--- src/rtl/output_regbank_pkg.sv ---
// Shared types, address-field positions and helpers for the output register bank.
package output_regbank_pkg;

  typedef enum logic [1:0] {
    OP_WRITE = 2'b00,
    OP_SET   = 2'b01,
    OP_CLR   = 2'b10,
    OP_TGL   = 2'b11
  } op_e;

  localparam int unsigned CH_LSB  = 12;
  localparam int unsigned CH_MSB  = 15;
  localparam int unsigned SEL_BIT = 4;
  localparam int unsigned OP_LSB  = 2;

  function automatic logic [31:0] bmask_expand(input logic [3:0] be);
    logic [31:0] m;
    m = '0;
    for (int unsigned b = 0; b < 4; b++) begin
      m[8*b +: 8] = {8{be[b]}};
    end
    return m;
  endfunction

endpackage

--- src/rtl/output_regbank_blink_prescaler.sv ---
// Blink phase generator: phase toggles once every DIV clocks.
module blink_prescaler #(
  parameter int unsigned DIV = 25_000_000
) (
  input  logic i_clk,
  input  logic i_reset,
  output logic o_phase
);

  localparam int unsigned CW = (DIV > 1) ? $clog2(DIV) : 1;

  logic [CW-1:0] cnt;

  always_ff @(posedge i_clk or negedge i_reset) begin
    if (!i_reset) begin
      cnt     <= '0;
      o_phase <= 1'b0;
    end else if (cnt == CW'(DIV - 1)) begin
      cnt     <= '0;
      o_phase <= ~o_phase;
    end else begin
      cnt <= cnt + CW'(1);
    end
  end

endmodule

--- src/rtl/output_regbank.sv ---
// Memory-mapped output register bank: NUM_CH channels, byte-enabled atomic ops.
// Optional blink engine compiled in with `define OUTPUT_BLINK_EN.
module output_regbank
  import output_regbank_pkg::*;
#(
  parameter int unsigned NUM_CH    = 8,
  parameter logic [15:0] BASE_HI   = 16'h1000,
  parameter logic [31:0] RST_VAL   = 32'h0,
  parameter int unsigned BLINK_DIV = 25_000_000
) (
  input  logic                     i_clk,
  input  logic                     i_reset,
  input  logic                     i_wren,
  input  logic                     i_rden,
  input  logic [31:0]              i_addr,
  input  logic [31:0]              i_data,
  input  logic [3:0]               i_bmask,
  output logic [31:0]              o_rdata,
  output logic                     o_hit,
  output logic [NUM_CH*32-1:0]     o_chan
);

  logic [3:0]  ch;
  logic        sel_blink;
  op_e         op;
  logic        bank_hit;
  logic        ch_ok;
  logic [31:0] mask;
  logic [31:0] wdata;
  logic [31:0] rd_raw;
  logic [31:0] data_r [NUM_CH];
  logic        unused_addr;

  assign ch        = i_addr[CH_MSB:CH_LSB];
  assign sel_blink = i_addr[SEL_BIT];
  assign op        = op_e'(i_addr[OP_LSB+1:OP_LSB]);
  assign bank_hit  = (i_addr[31:16] == BASE_HI);
  assign ch_ok     = (32'(ch) < NUM_CH);
  assign mask      = bmask_expand(i_bmask);
  assign wdata     = i_data & mask;
  assign unused_addr = ^{i_addr[11:5], i_addr[1:0]};

  function automatic logic [31:0] apply_op(input op_e o, input logic [31:0] r,
                                           input logic [31:0] m, input logic [31:0] d);
    case (o)
      OP_WRITE: return (r & ~m) | d;
      OP_SET:   return r | d;
      OP_CLR:   return r & ~d;
      OP_TGL:   return r ^ d;
      default:  return r;
    endcase
  endfunction

  always_ff @(posedge i_clk or negedge i_reset) begin
    if (!i_reset) begin
      for (int unsigned k = 0; k < NUM_CH; k++) data_r[k] <= RST_VAL;
    end else if (i_wren && o_hit && !sel_blink) begin
      for (int unsigned k = 0; k < NUM_CH; k++) begin
        if (32'(ch) == k) data_r[k] <= apply_op(op, data_r[k], mask, wdata);
      end
    end
  end

`ifdef OUTPUT_BLINK_EN
  logic [31:0] blink_r [NUM_CH];
  logic        phase;

  assign o_hit = bank_hit && ch_ok;

  // Blink masks take plain write semantics whatever the op field says.
  always_ff @(posedge i_clk or negedge i_reset) begin
    if (!i_reset) begin
      for (int unsigned k = 0; k < NUM_CH; k++) blink_r[k] <= '0;
    end else if (i_wren && o_hit && sel_blink) begin
      for (int unsigned k = 0; k < NUM_CH; k++) begin
        if (32'(ch) == k) blink_r[k] <= (blink_r[k] & ~mask) | wdata;
      end
    end
  end

  blink_prescaler #(.DIV(BLINK_DIV)) u_prescaler (
    .i_clk   (i_clk),
    .i_reset (i_reset),
    .o_phase (phase)
  );

  for (genvar k = 0; k < NUM_CH; k++) begin : g_chan
    assign o_chan[32*k +: 32] = data_r[k] & ~(blink_r[k] & {32{phase}});
  end

  always_comb begin
    rd_raw = '0;
    for (int unsigned k = 0; k < NUM_CH; k++) begin
      if (32'(ch) == k) rd_raw = sel_blink ? blink_r[k] : data_r[k];
    end
  end
`else
  logic unused_cfg;

  assign unused_cfg = ^BLINK_DIV;
  assign o_hit      = bank_hit && ch_ok && !sel_blink;

  for (genvar k = 0; k < NUM_CH; k++) begin : g_chan
    assign o_chan[32*k +: 32] = data_r[k];
  end

  always_comb begin
    rd_raw = '0;
    for (int unsigned k = 0; k < NUM_CH; k++) begin
      if (32'(ch) == k) rd_raw = data_r[k];
    end
  end
`endif

  // Read data is captured from pre-write state, so a same-cycle write is not visible.
  always_ff @(posedge i_clk or negedge i_reset) begin
    if (!i_reset) begin
      o_rdata <= '0;
    end else if (i_rden) begin
      o_rdata <= o_hit ? rd_raw : '0;
    end
  end

endmodule

--- config.mk ---
export PLATFORM = ihp-sg13g2
export DESIGN_NAME = output_regbank
export DESIGN_NICKNAME = d
export VERILOG_FILES = /design/src/rtl/output_regbank_pkg.sv /design/src/rtl/output_regbank_blink_prescaler.sv /design/src/rtl/output_regbank.sv
export SDC_FILE = /design/constraint.sdc
export NUM_CORES = 1
export LEC_CHECK = 0
export ABC_AREA = 1
export BUFFER_PORTS_ARGS = -buffer_cell sg13g2_buf_4
export CELL_PAD_IN_SITES_DETAIL_PLACEMENT = 1
export CELL_PAD_IN_SITES_GLOBAL_PLACEMENT = 2
export CORE_ASPECT_RATIO = 0.75
export CORE_MARGIN = 24
export CORE_UTILIZATION = 35
export CTS_CLUSTER_SIZE = 5
export DETAILED_ROUTE_END_ITERATION = 6
export PLACE_DENSITY_LB_ADDON = 0.1
export REMOVE_ABC_BUFFERS = 1
export SYNTH_ARGS = -nofsm -noshare
export SYNTH_HDL_FRONTEND = slang
export SYNTH_SLANG_ARGS = --single-unit
--- constraint.sdc ---
create_clock -name i_clk -period 1.4 [get_ports i_clk]
set_input_delay 0.42 -clock i_clk [delete_from_list [all_inputs] [get_ports i_clk]]
set_output_delay 0.42 -clock i_clk [all_outputs]
set_load 0.005 [all_outputs]
==> flow_summary.toml, run 1 <==
[cells_and_area]
final_common_cell = "nand2_1"
drive_gt1_share_pct = 23.9
fin_nets = 3737
n_antenna_cell = 0
final_cell_mix = "1,050 x nand2_1, 512 x a21oi_1, 450 x buf_4"
post-route-cell-area_mm2 = 0.0496
fin_cells = 3670
area_growth_pct = 36.2

[floorplanning]
dieArea_mm2 = 0.138
fp.dieW_um = 420
die_h_um = 327
core_area_mm2 = 0.103
ioPinCount = 361
tap_cells = 0
initial_core_util_pct = 35.5
rows = 73

[synth]
synth_top_area_cell = "dfrbpq_1"
yosys-top-cells-area = "dfrbpq_1 39%, nand2_1 21%, a21oi_1 13%, nand3_1 9.2%, inv_1 3.9%"
synth_area_mm2 = 0.0364
synth_top_area_share_pct = 38.8
ys_seq_area_share_pct = 38.8
yosys_warnings = 1
ys_types = 20
avgSynthCellArea_um2 = 12.2
synth-seq-cells = 288
postSynthCellCount = 2976

[detailed_routing]
first_pass_iters = 5
top_layer = "Metal5"
wl_metal3_um = 59900
vias_per_cell = 6.25
drc_errors = 0
dr_wl_metal4_um = 5560
totalWireLength_um = 138000
final_antenna_net_count = 0
wl_metal2_um = 73000
wire_per_inst_um = 37.7
dr_total_vias = 22951
drtIter0Drc = 1396

[setup_path]
cp.required_ps = 1600
critical_path.max_fanout = 8
crit_family = "simple AND/OR/NAND/NOR gates"
criticalPathCategory = "in2reg"
start_kind = "primary input"
slowest_stage = "nand3_1"
worst-path-buf-inv = 5
path_cells = "buf_4 -> nor2_1 -> nand2_2 -> buf_2 -> nor2_2 -> nand3_1 -> nor2b_2 -> buf_8 -> buf_8 -> buf_2 -> nand3_1 -> nand2_1"
cp-end-kind = "register"
max_stage_delay_ps = 160
cp_data_arrival_time_ps = 1590

[cts]
cts_tree = "done"
path_clk_slew_ps = 20
htree_levels = 4
cts_sinks = 288
cts.path.max_buffers = 3
clkLatencyLatePin_ps = 320
cts_hold_buf = 0
root_buffer = "buf_16"
numCtsBuffers = 75

[timing]
setup_violations = 0
drv_fanout = 1
final.period_utilization_pct = 99.1
hold_viol = 0
rsz0062_at_grt = "yes"
period_needed_ps = 1390
fmaxAchievable_mhz = 721
relSlewSlack_pct = 88.2
tightest_slew_ps = 295
finClkSkew_ps = 4.94
slew_viol_final = 0

[pwr]
p_seq_share_pct = 45.6
intPower_mw = 20.1
p_sw_share_pct = 17.9
power_switching_mw = 4.37
vdd_ir_drop_max_mv = 18.2
power.density_mw_per_mm2 = 494
cellLeakagePower_nw = 3350
pwr-share-clk_pct = 48.6
pwr-share-comb_pct = 5.9

[global_routing]
grt_max_degree = 17
grt_first_pass_wirelength_um = 199000
antenna_found_initial = 0
grt_pass1_vias = 23130
track_usage_pct = 12.9
grt.overflow.total = 0

[placed_design]
dp_cells = 3577
hpwl_um = 109000
place_area_mm2 = 0.0456
gp_congestion = 0.514
portBuffers = 351

[worst_hold_path]
hold_class = "reg2reg"

[job]
cap_violations = 0

[status]
violations = "max-fanout violations"
status = "finished, violations left"
[tightest hold or removal path, stage by stage, from the launching register on]
cell and delay [ps]:
dfrbpq_1 170, nand2_1 40, nand2_1 40
[Yosys cell counts, drive strengths merged]
cell type	instances
o21ai	76
nand4	8
nand2	1099
nor2b	3
nor3	1
inv	274
a21oi	512
buf	267
dfrbpq	288
nand3	368
nor2	80
[power by group through the flow]
stage | clock [mW] | combinational, mW | sequential, mW
3_3_place_gp | 0 | 1.39 | 11.2
4_1_cts | 11.9 | 1.42 | 11.2
2_1_floorplan | 0 | 0.356 | 11.2
6_report | 11.9 | 1.43 | 11.2
5_1_grt | 12.3 | 1.55 | 11.1
3_5_place_dp | 0 | 1.41 | 11.2
[cell families after synthesis]
logic type,after synthesis,share of synthesized area [%]
buffers and inverters,541,13.1
and+or+nand+nor,1559,33.5
AOI/OAI and AO/OA,588,14.7
DFF,288,38.8
[worst paths after layout]
check | start | to | slack (ps) | depth (start not counted)
setup reg to reg | o_chan[49] | o_rdata[17] | 570 | 6
min in group asynchronous | i_reset | o_chan[163] | 370 | 1
hold / removal | o_rdata[24] | o_rdata[24] | 290 | 2
hold reg to reg | o_rdata[24] | o_rdata[24] | 290 | 2
max in group asynchronous | i_reset | o_chan[198] | 550 | 4
setup / recovery | i_addr[20] | o_chan[49] | 10 | 12
[what timing repair did]
item	4_1_cts	5_1_grt
endpoints found under the setup margin	49	134
setup buffers	3	8
resized for setup	5	38
pin swaps	1	14
cloned	0	0
[final cells by class]
class	instances	area, um2
fillers	7380	53100
multi-input cells	2147	17600
flip-flops and latches	288	14100
repair buffers	879	12600
clock buffers	81	3670
inverters	274	1560
clock inverters	1	7.26
[through the flow]
stage	utilization [%]	power, mW	hold WS [ps]	setup TNS (ps)	worst slack (ps)
global route	48.3	25.0	306	-149	-25.7
finish	48.3	24.5	292	0	12.7
floorplan	-	11.6	279	-609210	-2440
CTS	48.1	24.5	296	-76.4	-76.4
global placement	44.4	12.6	284	-75370	-395
detailed placement	44.4	12.6	287	-86390	-455
[flip-flops by register name, summed over array words and instances (netlist names)]
signal,count
o_chan,256
o_rdata,32
[metal layers]
layer   track usage [%]  vias to the layer above
Metal1                -                    11165
Metal2             32.2                    11137
Metal3             20.0                      647
Metal4            0.487                        2
Metal5                0                        -
(Power assumes the default switching activity.)
==> run 2, diff against run 1 <==
Settings changed: ABC_AREA 1 to unset, CORE_UTILIZATION 35 to 37.
==> run 2 against run 1 <==
  * The flow finishes with violations (max-fanout violations, negative setup slack)
  * Final area is 3.3% lower
  * Area after synthesis down 11%
  * Routed wire length is 1.2% higher
  * Utilization up 8.1 points
  * Clock-buffer cell count is the same
  * Final cell count decreased by 22%
  * Maximum frequency shrank 14%
  * Non-clock buffer count grew 136
  * First-iteration DRC count rose by 30%
  * Sequential power hardly changed
==> flow_summary.toml, run 2 <==
[synth]
synth_common_cells = "288 x dfrbpq_1, 207 x a22oi_1, 192 x a21oi_1"
synth_most_common_cell = "dfrbpq_1"
ys_seq_area_share_pct = 43.8
synth_top_area_cell = "dfrbpq_1"
synth-seq-cells = 288
synth_top_area_share_pct = 43.8
yosys_warnings = 1
synth_area_mm2 = 0.0322
synth_ff_type = "dfrbpq_1"
yosys-top-cells-area = "dfrbpq_1 44%, a22oi_1 7.0%, a21oi_1 5.4%, a21o_1 4.4%, a221oi_1 3.4%"
avgSynthCellArea_um2 = 15.8
ys_types = 35
postSynthCellCount = 2043

[placed_design]
portBuffers = 351
place_area_mm2 = 0.0423
dp_cells = 2720
gp_congestion = 0.506
hpwl_um = 109000
dp_slack_ps = -545

[detailed_routing]
drtIter0Drc = 1810
vias_per_cell = 7.18
dr_wl_metal4_um = 8060
final_antenna_net_count = 0
drc_errors = 0
wire_per_inst_um = 48.7
wl_metal3_um = 62000
first_pass_iters = 5
wl_metal2_um = 69400
totalWireLength_um = 140000
dr_total_vias = 20653

[pwr]
pwr-share-comb_pct = 5.4
pwr-share-clk_pct = 49.3
p_sw_share_pct = 17.7
vdd_ir_drop_max_mv = 18.9
cellLeakagePower_nw = 2540
intPower_mw = 19.8
power.density_mw_per_mm2 = 502
power_switching_mw = 4.26
finalPower_mw = 24.1
p_seq_share_pct = 45.3

[timing]
setup_slack_ps = -209
tightest_slew_ps = 361
rsz0062_at_grt = "yes"
hold_viol = 0
slew_viol_final = 0
drv_fanout = 1
setup_violations = 287
fmaxAchievable_mhz = 622
fin_setup_tns_ps = -25460
period_needed_ps = 1610
final.period_utilization_pct = 115
relSlewSlack_pct = 85.6
hold_ws_ps = 291
finClkSkew_ps = 7.48

[cts]
numCtsBuffers = 75
cts.path.max_buffers = 3
cts_sinks = 288
root_buffer = "buf_16"
htree_levels = 4
path_clk_slew_ps = 20
cts_tree = "done"
clkLatencyLatePin_ps = 320

[setup_path]
max_stage_delay_ps = 260
critical_path.max_fanout = 2
criticalPathCategory = "in2out"
cp.required_ps = 980
cp_data_arrival_time_ps = 1190
path_cells = "buf_4 -> or4_1 -> nor2_2 -> buf_2 -> and3_2 -> buf_8"
cp-end-kind = "output port"
slowest_stage = "or4_1"
start_kind = "primary input"

[cells_and_area]
area_growth_pct = 48.7
largest_reg_flops = 256
multi_input_area_mm2 = 0.0150
final_cell_mix = "432 x buf_4, 288 x dfrbpq_1, 251 x buf_1"
final_common_cell = "buf_4"
fin_nets = 2943
nFillCells = 5401
regArea_mm2 = 0.0141
n_antenna_cell = 0
fin_cells = 2876
postLayoutCoreUtil_pct = 56.4
post-route-cell-area_mm2 = 0.0479
drive_gt1_share_pct = 33.2

[global_routing]
track_usage_pct = 14.8
grt.overflow.total = 0
grt_first_pass_wirelength_um = 193000
grt_pass1_vias = 20299
antenna_found_initial = 0
grt_max_degree = 17

[floorplanning]
dieArea_mm2 = 0.118
initial_core_util_pct = 37.9
fp.dieW_um = 389
die_h_um = 304
ioPinCount = 361
rows = 66
core_area_mm2 = 0.0850
tap_cells = 0

[status]
violations = "max-fanout violations, negative setup slack"
status = "finished, violations left"

[job]
cap_violations = 0

[worst_hold_path]
hold_class = "reg2reg"
[run 2: cell type report]
cell class              instances  area share (%)
clock buffers                  81            7.66
flip-flops and latches        288            29.4
inverters                      89            1.01
repair buffers               1015            30.6
multi-input cells            1402            31.3
clock inverters                 1          0.0151
[run 2: power groups by stage]
stage,clock network [mW],logic [mW],registers [mW]
finish,11.9,1.30,10.9
global route,12.2,1.36,10.9
CTS,11.8,1.25,10.9
detailed placement,0,1.22,11.0
global placement,0,1.20,11.0
floorplan,0,0.296,11.0
[run 2: what timing repair did]
action / CTS / global route
gates resized for setup: 118 / 39
hold buffers: 0 / 0
hold endpoints to repair: 0 / 0
setup buffers: 48 / 33
pin swaps: 85 / 26
endpoints found under the setup margin: 260 / 285
[run 2: worst max-delay path, delay by kind of cell]
kind	cells	cell delay, ps
buffers and inverters	3	250
and+or+nand+nor	3	520
[run 2: path summary, 6_finish.rpt]
path	slack [ps]	startpoint	endpoint	depth (start not counted)
min in group asynchronous	540	i_reset	o_chan[121]	2
min	290	o_rdata[23]	o_rdata[23]	2
min reg2reg	290	o_rdata[23]	o_rdata[23]	2
max reg2reg	400	o_chan[176]	o_rdata[16]	6
max in group asynchronous	380	i_reset	o_chan[177]	5
max	-210	i_addr[31]	o_hit	6
[run 2: kinds of logic (layout without fill, tap and decap cells)]
logic type      after synthesis  after routing  share of synthesized area, %
flops                       288            288                          43.8
buf+inv                     353           1186                          10.8
compound gates              704            704                          23.6
simple gates                659            659                          19.2
mux                          39             39                          2.63
[run 2: per-layer routing]
layer,global-route usage [%],share of wire [%],up-vias
Metal5,0.0740,0.51,-
Metal2,35.8,50,10247
Metal4,0.797,5.7,64
Metal1,-,-,9294
Metal3,23.8,44,1048
